==> config.mk <==
export PLATFORM = asap7
export DESIGN_NAME = mem_initiator_flat
export DESIGN_NICKNAME = d
export VERILOG_FILES = /design/src/rtl/mem_initiator_pkg.sv /design/src/rtl/mem_initiator_if.sv /design/src/rtl/mem_initiator_load_extend.sv /design/src/rtl/mem_initiator.sv /design/src/flat_wrapper.sv
export SDC_FILE = /design/constraint.sdc
export NUM_CORES = 1
export LEC_CHECK = 0
export BUFFER_PORTS_ARGS = -buffer_cell BUFx2_ASAP7_75t_R
export CORE_MARGIN = 1
export CORE_UTILIZATION = 50
export CORNER = TC
export DETAILED_ROUTE_END_ITERATION = 10
export MAX_ROUTING_LAYER = M5
export PLACE_DENSITY = 0.82
export SKIP_CTS_REPAIR_TIMING = 1
export SLEW_MARGIN = 20
export SYNTH_ARGS = -nofsm -noshare
export SYNTH_HDL_FRONTEND = slang
export SYNTH_SLANG_ARGS = --single-unit
==> constraint.sdc <==
# times in ps, capacitances in fF
create_clock -name clk -period 260 [get_ports clk]
set_input_delay 0 -clock clk [delete_from_list [all_inputs] [get_ports clk]]
set_output_delay 0 -clock clk [all_outputs]
set_load 1 [all_outputs]
==> src/rtl/mem_initiator_pkg.sv <==
// rtl/mem_initiator_pkg.sv - shared widths, bus size/response codes and command helpers
package mem_initiator_pkg;

  localparam int WORD_W      = 32;
  localparam int ADDR_W      = 32;
  localparam int MEM_COUNT_W = 2;
  localparam int MEM_CODE_W  = 3;

  localparam logic [MEM_COUNT_W-1:0] MEM_COUNT_NONE = 2'd0;
  localparam logic [MEM_COUNT_W-1:0] MEM_COUNT_BYTE = 2'd1;
  localparam logic [MEM_COUNT_W-1:0] MEM_COUNT_HALF = 2'd2;
  localparam logic [MEM_COUNT_W-1:0] MEM_COUNT_WORD = 2'd3;

  localparam logic [MEM_CODE_W-1:0] MEM_CODE_INVALID    = 3'd0;
  localparam logic [MEM_CODE_W-1:0] MEM_CODE_READ       = 3'd1;
  localparam logic [MEM_CODE_W-1:0] MEM_CODE_WRITE      = 3'd2;
  localparam logic [MEM_CODE_W-1:0] MEM_CODE_MISALIGNED = 3'd3;
  localparam logic [MEM_CODE_W-1:0] MEM_CODE_READONLY   = 3'd4;
  localparam logic [MEM_CODE_W-1:0] MEM_CODE_NOT_FOUND  = 3'd5;

  // Only the parts of a command that matter after the bus cycle has been issued
  typedef struct packed {
    logic                   write;
    logic [MEM_COUNT_W-1:0] count;
    logic                   sgn;
  } mem_cmd_t;

  // Success code a responder is expected to return for this access direction
  function automatic logic [MEM_CODE_W-1:0] expected_code(input logic write);
    return write ? MEM_CODE_WRITE : MEM_CODE_READ;
  endfunction

  // HALF needs 2-byte alignment, WORD needs 4-byte alignment
  function automatic logic is_misaligned(input logic [MEM_COUNT_W-1:0] count,
                                         input logic [1:0]             addr_lsb);
    logic mis;
    mis = 1'b0;
    if (count == MEM_COUNT_HALF) mis = addr_lsb[0];
    if (count == MEM_COUNT_WORD) mis = |addr_lsb;
    return mis;
  endfunction

endpackage

==> src/rtl/mem_initiator_if.sv <==
// rtl/mem_initiator_if.sv - command, bus request/response and result signals of mem_initiator
interface mem_initiator_if;
  import mem_initiator_pkg::*;

  // core command
  logic                   i_cmd_valid;
  logic                   o_cmd_ready;
  logic                   i_cmd_write;
  logic [MEM_COUNT_W-1:0] i_cmd_count;
  logic                   i_cmd_signed;
  logic [ADDR_W-1:0]      i_cmd_addr;
  logic [WORD_W-1:0]      i_cmd_wr_data;

  // bus request
  logic [ADDR_W-1:0]      o_req_addr;
  logic [MEM_COUNT_W-1:0] o_req_count;
  logic                   o_req_wr_en;
  logic [WORD_W-1:0]      o_req_wr_data;

  // bus response
  logic [WORD_W-1:0]      i_res_rd_data;
  logic [MEM_CODE_W-1:0]  i_res_code;

  // result to core
  logic                   o_rsp_valid;
  logic [WORD_W-1:0]      o_rsp_data;
  logic [MEM_CODE_W-1:0]  o_rsp_code;
  logic                   o_rsp_err;

  modport master (
    input  i_cmd_valid, i_cmd_write, i_cmd_count, i_cmd_signed, i_cmd_addr, i_cmd_wr_data,
    input  i_res_rd_data, i_res_code,
    output o_cmd_ready,
    output o_req_addr, o_req_count, o_req_wr_en, o_req_wr_data,
    output o_rsp_valid, o_rsp_data, o_rsp_code, o_rsp_err
  );

  modport slave (
    output i_cmd_valid, i_cmd_write, i_cmd_count, i_cmd_signed, i_cmd_addr, i_cmd_wr_data,
    output i_res_rd_data, i_res_code,
    input  o_cmd_ready,
    input  o_req_addr, o_req_count, o_req_wr_en, o_req_wr_data,
    input  o_rsp_valid, o_rsp_data, o_rsp_code, o_rsp_err
  );

endinterface

==> src/rtl/mem_initiator_load_extend.sv <==
// rtl/mem_initiator_load_extend.sv - load_extend: size/sign extension of low-justified load data
module load_extend
  import mem_initiator_pkg::*;
(
  input  logic [MEM_COUNT_W-1:0] count,
  input  logic                   sgn,
  input  logic [WORD_W-1:0]      data,
  output logic [WORD_W-1:0]      ext
);

  // Keep only the accessed low bytes; upper responder bits are ignored
  always_comb begin
    ext = data;
    case (count)
      MEM_COUNT_BYTE: ext = {{(WORD_W-8){sgn & data[7]}}, data[7:0]};
      MEM_COUNT_HALF: ext = {{(WORD_W-16){sgn & data[15]}}, data[15:0]};
      default:        ext = data;
    endcase
  end

endmodule

==> src/rtl/mem_initiator.sv <==
// rtl/mem_initiator.sv - load/store bus request master; MEM_INITIATOR_PRECHECK_EN enables alignment precheck
module mem_initiator
  import mem_initiator_pkg::*;
#(
  parameter int RES_LATENCY = 1
)
(
  input  logic            clk,
  input  logic            aresetn,
  mem_initiator_if.master bus
);

  typedef enum logic [1:0] {
    ST_IDLE,
    ST_REQ,
    ST_WAIT,
    ST_RESP
  } state_t;

  localparam int CNT_W = (RES_LATENCY > 1) ? $clog2(RES_LATENCY) : 1;

  state_t            state;
  mem_cmd_t          cmd;
  logic [CNT_W-1:0]  lat_cnt;
  logic [WORD_W-1:0] ext_data;

  load_extend u_load_extend (
    .count (cmd.count),
    .sgn   (cmd.sgn),
    .data  (bus.i_res_rd_data),
    .ext   (ext_data)
  );

  // Command FSM: accept, one bus request cycle, fixed-latency wait, one-cycle result
  always_ff @(posedge clk) begin
    if (!aresetn) begin
      state             <= ST_IDLE;
      cmd               <= '0;
      lat_cnt           <= '0;
      bus.o_cmd_ready   <= 1'b0;
      bus.o_req_addr    <= '0;
      bus.o_req_count   <= MEM_COUNT_NONE;
      bus.o_req_wr_en   <= 1'b0;
      bus.o_req_wr_data <= '0;
      bus.o_rsp_valid   <= 1'b0;
      bus.o_rsp_data    <= '0;
      bus.o_rsp_code    <= MEM_CODE_INVALID;
      bus.o_rsp_err     <= 1'b0;
    end else begin
      // request and result strobes are single-cycle unless a state re-asserts them
      bus.o_req_count <= MEM_COUNT_NONE;
      bus.o_req_wr_en <= 1'b0;
      bus.o_rsp_valid <= 1'b0;

      case (state)
        ST_IDLE: begin
          bus.o_cmd_ready <= 1'b1;
          if (bus.o_cmd_ready && bus.i_cmd_valid) begin
            bus.o_cmd_ready <= 1'b0;
            cmd <= '{write: bus.i_cmd_write, count: bus.i_cmd_count, sgn: bus.i_cmd_signed};
            if (bus.i_cmd_count == MEM_COUNT_NONE) begin
              state           <= ST_RESP;
              bus.o_rsp_valid <= 1'b1;
              bus.o_rsp_data  <= '0;
              bus.o_rsp_code  <= MEM_CODE_INVALID;
              bus.o_rsp_err   <= 1'b1;
            end
`ifdef MEM_INITIATOR_PRECHECK_EN
            else if (is_misaligned(bus.i_cmd_count, bus.i_cmd_addr[1:0])) begin
              state           <= ST_RESP;
              bus.o_rsp_valid <= 1'b1;
              bus.o_rsp_data  <= '0;
              bus.o_rsp_code  <= MEM_CODE_MISALIGNED;
              bus.o_rsp_err   <= 1'b1;
            end
`endif
            else begin
              // registered so the bus sees the request exactly in the REQ cycle
              state             <= ST_REQ;
              bus.o_req_addr    <= bus.i_cmd_addr;
              bus.o_req_count   <= bus.i_cmd_count;
              bus.o_req_wr_en   <= bus.i_cmd_write;
              bus.o_req_wr_data <= bus.i_cmd_wr_data;
            end
          end
        end

        ST_REQ: begin
          lat_cnt <= CNT_W'(RES_LATENCY - 1);
          state   <= ST_WAIT;
        end

        ST_WAIT: begin
          if (lat_cnt == '0) begin
            state           <= ST_RESP;
            bus.o_rsp_valid <= 1'b1;
            bus.o_rsp_code  <= bus.i_res_code;
            if (bus.i_res_code == expected_code(cmd.write)) begin
              bus.o_rsp_data <= cmd.write ? '0 : ext_data;
              bus.o_rsp_err  <= 1'b0;
            end else begin
              bus.o_rsp_data <= '0;
              bus.o_rsp_err  <= 1'b1;
            end
          end else begin
            lat_cnt <= lat_cnt - CNT_W'(1);
          end
        end

        ST_RESP: begin
          bus.o_cmd_ready <= 1'b1;
          state           <= ST_IDLE;
        end

        default: state <= ST_IDLE;
      endcase
    end
  end

endmodule

==> src/flat_wrapper.sv <==
// flat-port wrapper written by rule: the top's interface ports become plain ports
module mem_initiator_flat import mem_initiator_pkg::*;
#(
  parameter int RES_LATENCY = 1
)
  (clk, aresetn, bus_i_cmd_valid, bus_i_cmd_write, bus_i_cmd_count, bus_i_cmd_signed, bus_i_cmd_addr, bus_i_cmd_wr_data, bus_i_res_rd_data, bus_i_res_code, bus_o_cmd_ready, bus_o_req_addr, bus_o_req_count, bus_o_req_wr_en, bus_o_req_wr_data, bus_o_rsp_valid, bus_o_rsp_data, bus_o_rsp_code, bus_o_rsp_err);
  mem_initiator_if bus_i ();
  input  logic clk;
  input  logic aresetn;
  input wire logic [$bits(bus_i.i_cmd_valid)-1:0] bus_i_cmd_valid;
  input wire logic [$bits(bus_i.i_cmd_write)-1:0] bus_i_cmd_write;
  input wire logic [$bits(bus_i.i_cmd_count)-1:0] bus_i_cmd_count;
  input wire logic [$bits(bus_i.i_cmd_signed)-1:0] bus_i_cmd_signed;
  input wire logic [$bits(bus_i.i_cmd_addr)-1:0] bus_i_cmd_addr;
  input wire logic [$bits(bus_i.i_cmd_wr_data)-1:0] bus_i_cmd_wr_data;
  input wire logic [$bits(bus_i.i_res_rd_data)-1:0] bus_i_res_rd_data;
  input wire logic [$bits(bus_i.i_res_code)-1:0] bus_i_res_code;
  output wire logic [$bits(bus_i.o_cmd_ready)-1:0] bus_o_cmd_ready;
  output wire logic [$bits(bus_i.o_req_addr)-1:0] bus_o_req_addr;
  output wire logic [$bits(bus_i.o_req_count)-1:0] bus_o_req_count;
  output wire logic [$bits(bus_i.o_req_wr_en)-1:0] bus_o_req_wr_en;
  output wire logic [$bits(bus_i.o_req_wr_data)-1:0] bus_o_req_wr_data;
  output wire logic [$bits(bus_i.o_rsp_valid)-1:0] bus_o_rsp_valid;
  output wire logic [$bits(bus_i.o_rsp_data)-1:0] bus_o_rsp_data;
  output wire logic [$bits(bus_i.o_rsp_code)-1:0] bus_o_rsp_code;
  output wire logic [$bits(bus_i.o_rsp_err)-1:0] bus_o_rsp_err;
  assign bus_i.i_cmd_valid = bus_i_cmd_valid;
  assign bus_i.i_cmd_write = bus_i_cmd_write;
  assign bus_i.i_cmd_count = bus_i_cmd_count;
  assign bus_i.i_cmd_signed = bus_i_cmd_signed;
  assign bus_i.i_cmd_addr = bus_i_cmd_addr;
  assign bus_i.i_cmd_wr_data = bus_i_cmd_wr_data;
  assign bus_i.i_res_rd_data = bus_i_res_rd_data;
  assign bus_i.i_res_code = bus_i_res_code;
  assign bus_o_cmd_ready = bus_i.o_cmd_ready;
  assign bus_o_req_addr = bus_i.o_req_addr;
  assign bus_o_req_count = bus_i.o_req_count;
  assign bus_o_req_wr_en = bus_i.o_req_wr_en;
  assign bus_o_req_wr_data = bus_i.o_req_wr_data;
  assign bus_o_rsp_valid = bus_i.o_rsp_valid;
  assign bus_o_rsp_data = bus_i.o_rsp_data;
  assign bus_o_rsp_code = bus_i.o_rsp_code;
  assign bus_o_rsp_err = bus_i.o_rsp_err;
  mem_initiator #(.RES_LATENCY(RES_LATENCY)) u_core (.clk(clk), .aresetn(aresetn), .bus(bus_i));
endmodule
==> results by stage, run 1 <==
Floorplanning:
- From left edge to right edge, the die measures 13.95 um.
- In this run the core area contains 43 standard-cell rows.
- The floorplan die area is 194.7 um^2.
- The effective utilization at floorplan is 51.79%.
- In this run the vertical extent of the chip is 13.95 um.
- The placeable core region is 137.9 um^2.
- The I/O pin count is 211.

Synthesis:
- The post-synthesis async set-or-reset flop share is 0%.
- The count of synthesis-stage warnings from yosys is 1.
- The cell area after technology mapping is 71.43 um^2.
- In the synthesized netlist, the number of instances is 555.
- When the netlist entered floorplanning its net count stood at 661.
- The biggest area contributor in the post-synthesis netlist is DFFHQNx1.
- In this run, synthesis produced a sequential element count of 111.
- By count the netlist is led by 113 x INVx1, 111 x DFFHQNx1, 78 x OA211x2.
- Ranked by total cell area, the synthesized netlist is headed by DFFHQNx1 45%, OA211x2 13%, NAND2x1 8.5%, INVx1 6.9%, AO32x1 4.2%.
- The flip-flop cell with the highest count after synthesis is DFFHQNx1.
- The post-synthesis average cell area is 0.1287 um^2.
- The most common cell in the synthesized netlist is INVx1.
- Summing the sequential cell areas from Yosys gives 45.32% of the chip area.
- The top cell type's share of synthesized area is 45.32%.
- In this run, distinct cell masters in the synthesized netlist total 25.

Finish:
- After the flow finishes, the layout carries non-filler instances totaling 1011.
- In the final design database the tool counted 1026 nets.
- The multi-input gate area in the final layout is 29.89 um^2.
- Once layout is done, the placed cells without fillers occupy 101.4 um^2.
- For this run, the share of the core covered by cells in the final layout is 73.50%.
- The count of fill cells added during filler insertion is 621.
- The area growth from synthesis to layout is 41.93%.
- The share of final-layout standard cells stronger than drive strength 1 is 60.11%.
- Across the whole layout, storage elements account for 32.37 um^2.
- The repair_antennas step left the layout with diodes totalling 0.

Timing:
- Dividing the final minimum period by the clock period gives 98.15%.
- The measured slew at the worst slew-check pin is 108.7 ps.
- The shortest clock period the worst path allows after layout is 255.2 ps.
- Setup repair after global routing left no endpoint under its margin.
- The worst clock skew is 3.599 ps.
- On the final layout, the worst hold slack is -38.98 ps.
- The count of final max-slew check failures is 0.
- Setup violations remaining at the end of the flow were counted as 0.
- The headroom to the max-slew limit is 66.04%.
- The number of hold-slack violations in the final timing report is 73.
- In the final timing run, aggregate negative setup slack is 0 ps.
- The timing-limited maximum frequency is 3918 MHz.

Worst setup path:
- The endpoint kind of the worst setup timing path is a flip-flop.
- At the worst endpoint, the arrival time is 311 ps.
- The critical path in this run is classified as reg2reg.
- On the critical path, the stage with the largest delay is an instance of DFFHQNx1.
- Along the worst path, the maximum fanout reaches 29.
- On the worst path, the slowest cell contributes a delay of 62 ps.
- The number of buffers and inverters on the critical path is 3.
- At the worst endpoint, the required time is 316 ps.
- Broken down by cell family, the worst path's largest delay share belongs to buffers and inverters.
- The kind of start point of the critical path is a flip-flop.
- The signal on the critical path passes through NAND2x1, OR4x1, BUFx6f, BUFx6f, NAND2x1, OA211x2, BUFx2.

Pwr:
- The total power divided by cell area is 11990 nW/um^2.
- Cell internal power was estimated by the tool at 877.0 uW.
- IR analysis of the VDD net gives a maximum drop of 4.853 mV.
- Per report_power, the clock group accounts for 23.2% of the total.
- The relative contribution of combinational cells to total power is 28.1%.
- Sequential cells account for 48.7% of the total power.
- The net switching component of the power is 338.1 uW.
- The static leakage power is 98.61 nW.
- Net switching is 27.82% of the power.

GRT:
- The number of global-route vias before repair is 5645.
- The wire length of the first global-routing pass is 2.550 mm.
- Entering global routing, the biggest net connects 54 pins.
- Global routing used 13.10% of the available tracks.
- The global-route congestion overflow total is 0.

Route:
- The post-route M2 wirelength is 608 um.
- The highest routing layer actually used is M5.
- The number of nets with antenna violations after detailed routing is 0.
- The final wirelength is 1.938 mm.
- The routed length on M3 is 1.009 mm.
- The M4 routed wirelength is 219 um.
- The violation count after the first detailed-routing iteration is 155.
- The post-route DRC violation count is 0.
- The per-cell via count in the routed design is 6.532.
- The total number of vias is 6604.
- The pre-antenna-repair detailed-routing pass consisted of 3 iterations.
- After detailed routing, the average wire length per cell comes to 1.917 um.

Place:
- In this run the tool buffered the top-level ports with 210 buffer cells.
- Counting tap cells, the placed design contains a total of 826 instances.
- The routability congestion estimate is 0.6200.
- The placed instance area is 87.22 um^2.
- The half-perimeter wire length after detailed placement is 1.243 mm.

Clock network:
- Counting every sink on the clock net gives 111.
- The TritonCTS clock tree is built.
- The cell chosen for the clock root is BUFx4.
- The number of levels the H-tree was split into is 3.
- The number of clock buffers added by TritonCTS is 9.
- The later-pin clock latency in the skew report is 67 ps.
- The clock transition at the register clock pins on the worst setup and hold paths after CTS is 31 ps.
- The maximum clock insertion buffer count is 2.

Run:
- The max-cap check violation count is 0.

Status:
- The run finished, with violations left.
- The checks that failed: hold timing.

Min path:
- In this run the worst hold path is classified as in2reg.
power groups by stage:
stage	clock network, mW	logic [mW]	registers (mW)
CTS	0.281	0.287	0.591
finish	0.281	0.342	0.592
global placement	0	0.281	0.613
global route	0.296	0.356	0.594
detailed placement	0	0.286	0.613
floorplan	0	0.210	0.611
flip-flops by register name, indices dropped and copies added, names as in the netlist:
register,cells
u_core.bus.o_req_wr_en,1
u_core.bus.o_req_count,2
u_core.bus.o_rsp_code,3
u_core.bus.o_rsp_err,1
u_core.bus.o_cmd_ready,1
u_core.bus.o_req_wr_data,32
u_core.state,2
u_core.bus.o_rsp_data,32
u_core.bus.o_rsp_valid,1
u_core.bus.o_req_addr,32
u_core.cmd,4
worst reg2reg max path: stages, from the launching register on:
cell,delay (ps)
DFFHQNx1,62
NAND2x1,14
OR4x1,42
BUFx6f,26
BUFx6f,33
NAND2x1,23
OA211x2,28
BUFx2,18
routing by layer:
layer / GRT usage [%] / vias to the layer above
M6: - / 0
M5: 5.282 / 0
M3: 18.99 / 471
M1: - / 2593
M2: 20.50 / 3410
M4: 4.860 / 130
M7: - / -
cell usage in the layout (no fill, tap or decap), types with 2 or more instances in the layout:
cell / n
INVx1: 113
NOR3x1: 2
OA211x2: 78
BUFx4: 9
OA21x2: 28
AND4x1: 3
AND3x2: 3
DFFHQNx1: 111
OR2x2: 3
BUFx3: 11
AO32x1: 26
NAND2x1: 69
BUFx10: 2
AO21x1: 33
BUFx2: 380
AND2x2: 12
BUFx6f: 8
AND3x1: 6
OA22x2: 16
OR3x1: 2
BUFx4f: 3
stage by stage:
step / setup WS (ps) / power [mW] / hold slack [ps]
5_1_grt: 1.029 / 1.247 / -43.59
4_1_cts: 8.633 / 1.160 / -54.55
3_5_place_dp: 9.395 / 0.8993 / 22.09
6_report: 4.798 / 1.215 / -38.98
3_3_place_gp: 11.16 / 0.8941 / 22.62
2_1_floorplan: 21.30 / 0.8211 / 1.852
worst paths after layout:
check	from	end	slack, ps	cells past startpoint
worst min register to register	u_core.bus.o_rsp_err$_SDFFE_PN0P_	u_core.bus.o_rsp_err$_SDFFE_PN0P_	58	1
worst min-delay path	bus_i_cmd_wr_data[0]	u_core.bus.o_req_wr_data[0]$_SDFFE_PN0P_	-39	2
worst max-delay path	u_core.state[0]$_SDFFE_PN0P_	u_core.bus.o_req_addr[13]$_SDFFE_PN0P_	5	7
worst max register to register	u_core.state[0]$_SDFFE_PN0P_	u_core.bus.o_req_addr[13]$_SDFFE_PN0P_	5	7
layout make-up:
cell class / instances / share of cell area, %
clock buffer: 15 / 1.726
clock inverter: 1 / 0.07191
inverter: 114 / 4.962
multi-input combinational: 286 / 29.48
sequential: 111 / 31.93
tap: 86 / 2.474
timing repair buffer: 398 / 29.35
logic make-up after synthesis:
family	Yosys count	synth area share, %
AND/OR/NAND/NOR	102	12.82
flip-flops	111	45.32
buffers and inverters	158	12.86
AO/OA/AOI/OAI	184	29.01
Power figures use the tool's default switching activity.
==> run 2, diff against run 1 <==
--- a/config.mk
+++ b/config.mk
@@ -6,12 +6,14 @@
 export NUM_CORES = 1
 export LEC_CHECK = 0
 export BUFFER_PORTS_ARGS = -buffer_cell BUFx2_ASAP7_75t_R
+export CELL_PAD_IN_SITES_DETAIL_PLACEMENT = 1
+export CELL_PAD_IN_SITES_GLOBAL_PLACEMENT = 2
 export CORE_MARGIN = 1
-export CORE_UTILIZATION = 50
+export CORE_UTILIZATION = 31
 export CORNER = TC
 export DETAILED_ROUTE_END_ITERATION = 10
 export MAX_ROUTING_LAYER = M5
-export PLACE_DENSITY = 0.82
+export PLACE_DENSITY = 0.83
 export SKIP_CTS_REPAIR_TIMING = 1
 export SLEW_MARGIN = 20
 export SYNTH_ARGS = -nofsm -noshare
==> constraint.sdc (replaced) <==
# times in ps, capacitances in fF
create_clock -name clk -period 250 [get_ports clk]
set_input_delay 0 -clock clk [delete_from_list [all_inputs] [get_ports clk]]
set_output_delay 0 -clock clk [all_outputs]
set_load 1 [all_outputs]
==> run 2 against run 1 <==
Compared with the run above: the flow still finishes with violations (hold timing); register-to-register slack about the same; critical path depth decreased by 1; combinational power grew 5%; sequential power grew 3.7%; first-iteration DRC count down 41%; total power up 10%; sequential cell count did not move; cell area grew 2.5%; final cell count rose by 3.6%; clock power rose by 30%; die area up 52%; core utilization down 27 points; critical path type unchanged; largest power group unchanged; highest routed layer unchanged.
==> results by stage, run 2 (synthesis results as in run 1) <==
Status:
- The run finished, with violations left.
- The final reports fail on hold timing.

Min path:
- The terminating pin of the worst hold path is u_core.bus.o_rsp_data[0]$_SDFFE_PN0P_.
- The classification of the worst-slack hold path is in2reg.
- The number of stages on the worst hold path is 4 (+2).
- The hold path startpoint is bus_i_res_rd_data[0].

Worst setup path:
- The endpoint of the most critical register-to-register path is u_core.bus.o_req_wr_data[25]$_SDFFE_PN0P_.
- The largest stage delay on the critical path is 67 ps (+5 ps).
- The signal on the critical path passes through NAND2x1, OR4x1, BUFx6f, BUFx6f, NAND2x1, OA211x2.
- The kind of cell adding the most delay to the critical path is simple AND/OR/NAND/NOR gates.
- The required time of the critical path was 306 ps (-10 ps).
- The source of the worst register-to-register timing path is u_core.state[1]$_SDFFE_PN0P_.
- The number of cells on the worst reg-to-reg path is 6 (-1).
- For this design, the slowest cell found on the critical path is DFFHQNx1.
- The maximum net fanout on the critical path is 21 (-28%).
- The worst reg-to-reg setup slack is 4 ps (about the same).
- The endpoint kind of the worst setup timing path is a flip-flop.
- The total buffers and inverters traversed by the critical path is 2 (-1).
- The number of gates on the worst path with buffers counted is 6 (-1).
- The worst setup path is launched from a flip-flop.
- The worst setup path is of the reg2reg kind.
- The arrival time at the worst endpoint is 302 ps (-9 ps).

Pwr:
- The static leakage power is 99.28 nW (+0.67%).
- The worst supply voltage drop on vdd is 4.415 mV (-9.0%).
- The total power divided by cell area is 12890 nW/um^2 (+7.5%).

Route:
- The total number of vias is 6472 (-2.0%).
- The per-cell via count in the routed design is 6.181 (-5.4%).
- The mean routed wirelength per cell was 2.158 um (+13%).
- The routed length on M3 is 1.117 mm (+11%).
- The violation count after the first detailed-routing iteration is 92 (-41%).
- The total iterations of the first detailed-routing run was 5 (+2).
- The post-route DRC violation count is 0 (unchanged).
- The number of nets with antenna violations after detailed routing is 0 (unchanged).
- The post-route M2 wirelength came to 830 um (+37%).
- The M4 routed wirelength came to 209 um (-4.6%).
- The final wirelength is 2.259 mm (+17%).

Finish:
- The signed area change from the synthesized netlist to the final layout is 45.50%.
- The multi-input gate area in the final layout came to 29.89 um^2 (unchanged).
- The post-layout instance area is 103.9 um^2 (+2.5%).
- The largest registers in the layout are u_core.bus.o_req_addr x32, u_core.bus.o_req_wr_data x32, u_core.bus.o_rsp_data x32.
- Leaving out fill and tap cells, the most frequent cell in the layout is BUFx2.
- The share of final-layout standard cells stronger than drive strength 1 is 60.62% (+0.51 points).
- The total area of sequential cells is 32.37 um^2 (unchanged).
- The number of antenna cells inserted is 0 (unchanged).
- The number of standard cells in the layout, taps in and fillers out is 1047 (+3.6%).
- The count of fill cells added during filler insertion was 1572 (+150%).
- The post-route core utilization is 46.29% (-27 points).
- In the layout the commonest cells are 385 x BUFx2, 113 x INVx1, 111 x DFFHQNx1.
- The count of nets after finishing came to 1038 (+1.2%).

Place:
- The placed instance count is 856 (+3.6%).
- The placed instance area is 88.27 um^2 (+1.2%).
- The routability congestion estimate is 0.5888 (-5.0%).
- The quantity of I/O buffers inserted on ports came to 210 (unchanged).
- The half-perimeter wire length after detailed placement was 1.497 mm (+20%).

Timing:
- The worst clock skew is 4.693 ps (+1.094 ps).
- The worst hold slack across all endpoints was -15.79 ps (+23.19 ps).
- The shortest clock period the worst path allows after layout is 246.3 ps (-8.932 ps).
- The number of endpoints failing setup at the final stage came to 0 (unchanged).
- The count of final max-slew check failures is 0 (unchanged).
- Setup repair after global routing could not meet its margin everywhere.
- The number of hold-slack violations in the final timing report is 98 (+34%).
- The headroom to the max-slew limit is 61.71% (-4.3 points).
- The measured slew at the worst slew-check pin was 122.5 ps (+13.85 ps).
- The total negative slack was 0 ps (unchanged).
- The timing-limited maximum frequency came to 4061 MHz (+3.6%).
- The portion of the clock cycle consumed by the worst path in the final layout is 98.51% (+0.35 points).

Clock network:
- The cell chosen for the clock root is BUFx4.
- The number of levels the H-tree was split into is 3 (unchanged).
- The number of buffers created by CTS is 9 (unchanged).
- The TritonCTS clock tree is built.
- The number of clock sinks is 111 (unchanged).
- The clock transition at the register clock pins on the worst setup and hold paths after CTS is 33 ps (+2 ps).
- The maximum clock insertion buffer count is 2 (unchanged).
- The later-pin clock latency in the skew report came to 68 ps (+2 ps).

Floorplanning:
- The I/O pin count is 211 (unchanged).
- The die height is 17.18 um (+23%).
- The effective utilization at floorplan was 31.81% (-20 points).
- The placeable core region is 224.5 um^2 (+63%).
- The die boundary width is 17.18 um (+23%).
- The floorplan die area is 295.1 um^2 (+52%).
- The number of standard-cell rows in the floorplan is 55 (+28%).

GRT:
- The largest net degree at the start of global routing is 55 (+1.9%).
- The wire length of the first global-routing pass is 2.935 mm (+15%).
- The overall global routing resource usage came to 9.947% (-3.1 points).
- The global-route congestion overflow total is 0 (unchanged).
- The number of global-route vias before repair is 5815 (+3.0%).

Run:
- The max-cap check violation count is 0 (unchanged).
-- run 2: changes by cell type in the layout (fill, tap and decap cells not counted), sizes merged --
cell / change
BUF: +9
CKINVDC: +2
INV: +1
-- run 2: stage by stage --
step	worst slack, ps	hold WS, ps	power, mW
6_report	3.729	-15.79	1.339
5_1_grt	-4.747	-20.34	1.379
4_1_cts	5.155	-57.23	1.293
3_5_place_dp	7.245	23.29	0.9440
3_3_place_gp	13.64	23.55	0.9372
2_1_floorplan	11.30	1.852	0.8539
-- run 2: power breakdown --
part           internal [mW]  total [mW]  switching (mW)
sequential             0.586       0.614          0.0275
combinational          0.199       0.359           0.160
clock                  0.173       0.366           0.193
total                  0.958        1.34           0.381
-- run 2: worst max-delay path by stage --
stage                                                      endpoint  slack, ps                    startpoint
after floorplan              u_core.bus.o_req_addr[10]$_SDFFE_PN0P_         11  u_core.state[0]$_SDFFE_PN0P_
after global placement       u_core.bus.o_rsp_data[25]$_SDFFE_PN0P_         14  u_core.state[1]$_SDFFE_PN0P_
after detailed placement     u_core.bus.o_rsp_data[26]$_SDFFE_PN0P_          7  u_core.state[1]$_SDFFE_PN0P_
after CTS                    u_core.bus.o_rsp_data[28]$_SDFFE_PN0P_          5  u_core.state[1]$_SDFFE_PN0P_
after global routing      u_core.bus.o_req_wr_data[25]$_SDFFE_PN0P_         -5  u_core.state[1]$_SDFFE_PN0P_
final                     u_core.bus.o_req_wr_data[25]$_SDFFE_PN0P_          4  u_core.state[1]$_SDFFE_PN0P_
-- run 2: final cells by class --
cell class,instances,area share [%]
Clock buffer,12,1.922
Clock inverter,4,0.8277
Inverter,114,4.840
Multi-Input combinational cell,286,28.76
Sequential cell,111,31.14
Tap cell,110,3.086
Timing Repair Buffer,410,29.42
-- run 2: per-layer routing --
metal,vias up,track usage [%],part of all wire [%]
M7,-,-,0
M6,0,-,0
M5,0,3.039,4.4
M4,118,4.551,9.3
M3,340,14.56,49
M2,3397,15.51,37
M1,2617,-,-
-- run 2: worst register-to-register path, delay by kind of cell (launching register included) --
family | cells | stage delay [ps]
compound gates | 1 | 30
simple gates | 3 | 80
buf+inv | 2 | 58
flops | 1 | 67
==> run 3, diff against run 2 <==
--- a/config.mk
+++ b/config.mk
@@ -6,14 +6,12 @@
 export NUM_CORES = 1
 export LEC_CHECK = 0
 export BUFFER_PORTS_ARGS = -buffer_cell BUFx2_ASAP7_75t_R
-export CELL_PAD_IN_SITES_DETAIL_PLACEMENT = 1
-export CELL_PAD_IN_SITES_GLOBAL_PLACEMENT = 2
 export CORE_MARGIN = 1
-export CORE_UTILIZATION = 31
+export CORE_UTILIZATION = 50
 export CORNER = TC
 export DETAILED_ROUTE_END_ITERATION = 10
 export MAX_ROUTING_LAYER = M5
-export PLACE_DENSITY = 0.83
+export PLACE_DENSITY = 0.82
 export SKIP_CTS_REPAIR_TIMING = 1
 export SLEW_MARGIN = 20
 export SYNTH_ARGS = -nofsm -noshare
==> run 3 against run 2 <==
Compared with the run above: the run still ends with hold timing unresolved; cell area is 1.3% lower; count of clock-buffer cells in the layout is 1 higher; sequential share of layout area is 0.41 points higher; clock skew is 0.20 ps lower; die area is 34% lower; clock power is 2% lower; sequential cell count stayed put; highest routed layer unchanged.
==> results by stage, run 3 (synthesis results as in run 1) <==
Status:
- The run finished, with violations left.
- The final reports fail on hold timing.

Floorplanning:
- The die height came to 13.95 um (-19%).
- The floorplan die area is 194.7 um^2 (-34%).
- The number of standard-cell rows in the floorplan is 43 (-22%).
- The effective utilization at floorplan came to 51.79% (+20 points).
- The die boundary width is 13.95 um (-19%).
- The I/O pin count came to 211 (unchanged).
- The placeable core region is 137.9 um^2 (-39%).

Worst setup path:
- The path type of the worst setup path is reg2reg.
- The kind of cell with the highest combined delay along the critical path is simple AND/OR/NAND/NOR gates.
- The required time of the critical path is 306 ps (about the same).
- The critical path goes through NAND2x1, OR4x1, BUFx6f, BUFx6f, NAND2x1, OA211x2.
- The kind of start point of the critical path is a flip-flop.
- The largest stage delay on the critical path came to 66 ps (about the same).
- The total buffers and inverters traversed by the critical path is 2 (unchanged).
- For this design, the slowest cell found on the critical path is DFFHQNx1.
- STA classifies the critical path endpoint as a flip-flop.
- The maximum net fanout on the critical path is 15 (-29%).
- The arrival time at the worst endpoint is 301 ps (about the same).

Clock network:
- The number of levels the H-tree was split into is 3 (unchanged).
- The number of buffers created by CTS came to 9 (unchanged).
- The later-pin clock latency in the skew report was 67 ps (about the same).
- The number of clock sinks is 111 (unchanged).
- The cell chosen for the clock root is BUFx4.
- TritonCTS built the clock tree.
- The maximum clock insertion buffer count was 2 (unchanged).
- The clock transition at the register clock pins on the worst setup and hold paths after CTS was 33 ps (about the same).

Route:
- The number of nets with antenna violations after detailed routing is 0 (unchanged).
- The post-route DRC violation count was 0 (unchanged).
- The mean routed wirelength per cell is 1.922 um (-11%).
- The total iterations of the first detailed-routing run is 4 (-1).
- The total number of vias was 6638 (+2.6%).
- The final wirelength is 1.953 mm (-14%).
- The per-cell via count in the routed design is 6.533 (+5.7%).
- The violation count after the first detailed-routing iteration was 122 (+33%).

Place:
- The routability congestion estimate came to 0.6198 (+5.3%).
- The placed instance area is 87.60 um^2 (-0.76%).
- The placed instance count is 829 (-3.2%).
- The half-perimeter wire length after detailed placement was 1.257 mm (-16%).
- The quantity of I/O buffers inserted on ports is 210 (unchanged).

Finish:
- The total area of sequential cells was 32.37 um^2 (unchanged).
- The number of antenna cells inserted is 0 (unchanged).
- The count of nets after finishing was 1031 (-0.67%).
- The top cell types in the final layout, fill and taps aside, are 382 x BUFx2, 113 x INVx1, 111 x DFFHQNx1.
- The signed area change from the synthesized netlist to the final layout is 43.62%.
- The share of final-layout standard cells stronger than drive strength 1 is 60.32% (-0.30 points).
- The count of fill cells added during filler insertion is 604 (-62%).
- The number of standard cells in the layout, taps in and fillers out is 1016 (-3.0%).
- Leaving out fill and tap cells, the most frequent cell in the layout is BUFx2.
- The post-route core utilization was 74.38% (+28 points).
- The multi-input gate area in the final layout is 29.89 um^2 (unchanged).
- The post-layout instance area is 102.6 um^2 (-1.3%).
- In the final layout, the registers with the most flip-flops are u_core.bus.o_req_addr x32, u_core.bus.o_req_wr_data x32, u_core.bus.o_rsp_data x32.

GRT:
- The number of global-route vias before repair is 5572 (-4.2%).
- The global-route congestion overflow total is 0 (unchanged).
- The largest net degree at the start of global routing came to 64 (+16%).
- The global-route track usage on M3 is 19.66% (+5.1 points).
- The global routing stage identified its most utilized layer as M2.
- The global-route track usage on M4 came to 4.452% (-0.10 points).
- The global routing usage on M2 is 20.84% (+5.3 points).
- The overall global routing resource usage is 13.22% (+3.3 points).
- The wire length of the first global-routing pass was 2.582 mm (-12%).

Pwr:
- The worst supply voltage drop on vdd is 6.888 mV (+56%).
- The total power divided by cell area is 12930 nW/um^2 (+0.34%).
- The static leakage power is 99.67 nW (+0.40%).

Timing:
- The worst clock skew was 4.497 ps (-0.1960 ps).
- Setup repair after global routing left no endpoint under its margin.
- The timing-limited maximum frequency is 4070 MHz (+0.23%).
- The number of endpoints failing setup at the final stage is 0 (unchanged).
- The headroom to the max-slew limit is 64.41% (+2.7 points).
- The total negative slack is 0 ps (unchanged).
- The number of hold-slack violations in the final timing report came to 95 (-3.1%).
- The count of final max-slew check failures is 0 (unchanged).
- The portion of the clock cycle consumed by the worst path in the final layout is 98.28% (-0.23 points).
- The worst hold slack across all endpoints is -13.22 ps (+2.576 ps).
- The measured slew at the worst slew-check pin is 113.9 ps (-8.642 ps).
- The shortest clock period the worst path allows after layout is 245.7 ps (-0.5769 ps).

Min path:
- The classification of the worst-slack hold path is in2reg.

Run:
- The max-cap check violation count came to 0 (unchanged).
run 3: changes by cell type in the layout (fill, tap and decap cells not counted), sizes merged:
| cell | before | now |
|---|---|---|
| BUF | 422 | 416 |
| CKINVDC | 2 | 0 |
| INV | 116 | 117 |
run 3: per-layer routing:
| layer | routed length, um | part of all wire [%] | up-vias |
|---|---|---|---|
| M1 | - | - | 2603 |
| M2 | 648 | 33 | 3411 |
| M3 | 987 | 51 | 488 |
| M4 | 200 | 10 | 136 |
| M5 | 116 | 5.9 | 0 |
| M6 | 0 | 0 | 0 |
| M7 | 0 | 0 | - |
run 3: layout make-up:
class                           count  area share (%)
Multi-Input combinational cell    286           29.14
Clock inverter                      3          0.3127
Timing Repair Buffer              403           29.63
Clock buffer                       13           2.018
Sequential cell                   111           31.55
Tap cell                           86           2.445
Inverter                          114           4.903
run 3: worst min-delay path: cells and delay by family:
family | cells | cell delay, ps
AO/OA/AOI/OAI | 1 | 21
buffers and inverters | 3 | 50
run 3: stage by stage:
step / power (mW) / setup WS, ps
floorplan: 0.8539 / 11.30
detailed placement: 0.9381 / -3.063
global placement: 0.9336 / 0.1166
CTS: 1.275 / -5.045
finish: 1.327 / 4.306
global route: 1.360 / 0.6730
run 3: path summary, 6_finish.rpt:
| check | start | endpoint | slack, ps | cells after the start |
|---|---|---|---|---|
| setup / recovery | u_core.state[1]$_SDFFE_PN0P_ | u_core.bus.o_req_wr_data[21]$_SDFFE_PN0P_ | 4 | 6 |
| hold / removal | bus_i_res_rd_data[2] | u_core.bus.o_rsp_data[2]$_SDFFE_PN0P_ | -13 | 4 |
| setup reg to reg | u_core.state[1]$_SDFFE_PN0P_ | u_core.bus.o_req_wr_data[21]$_SDFFE_PN0P_ | 4 | 6 |
| hold reg to reg | u_core.bus.o_rsp_err$_SDFFE_PN0P_ | u_core.bus.o_rsp_err$_SDFFE_PN0P_ | 59 | 1 |
run 3: power breakdown:
group | leakage (nW) | switching [mW] | internal, mW
Clock | 3.29 | 0.184 | 0.173
Sequential | 24.6 | 0.0280 | 0.587
Combinational | 71.8 | 0.156 | 0.199
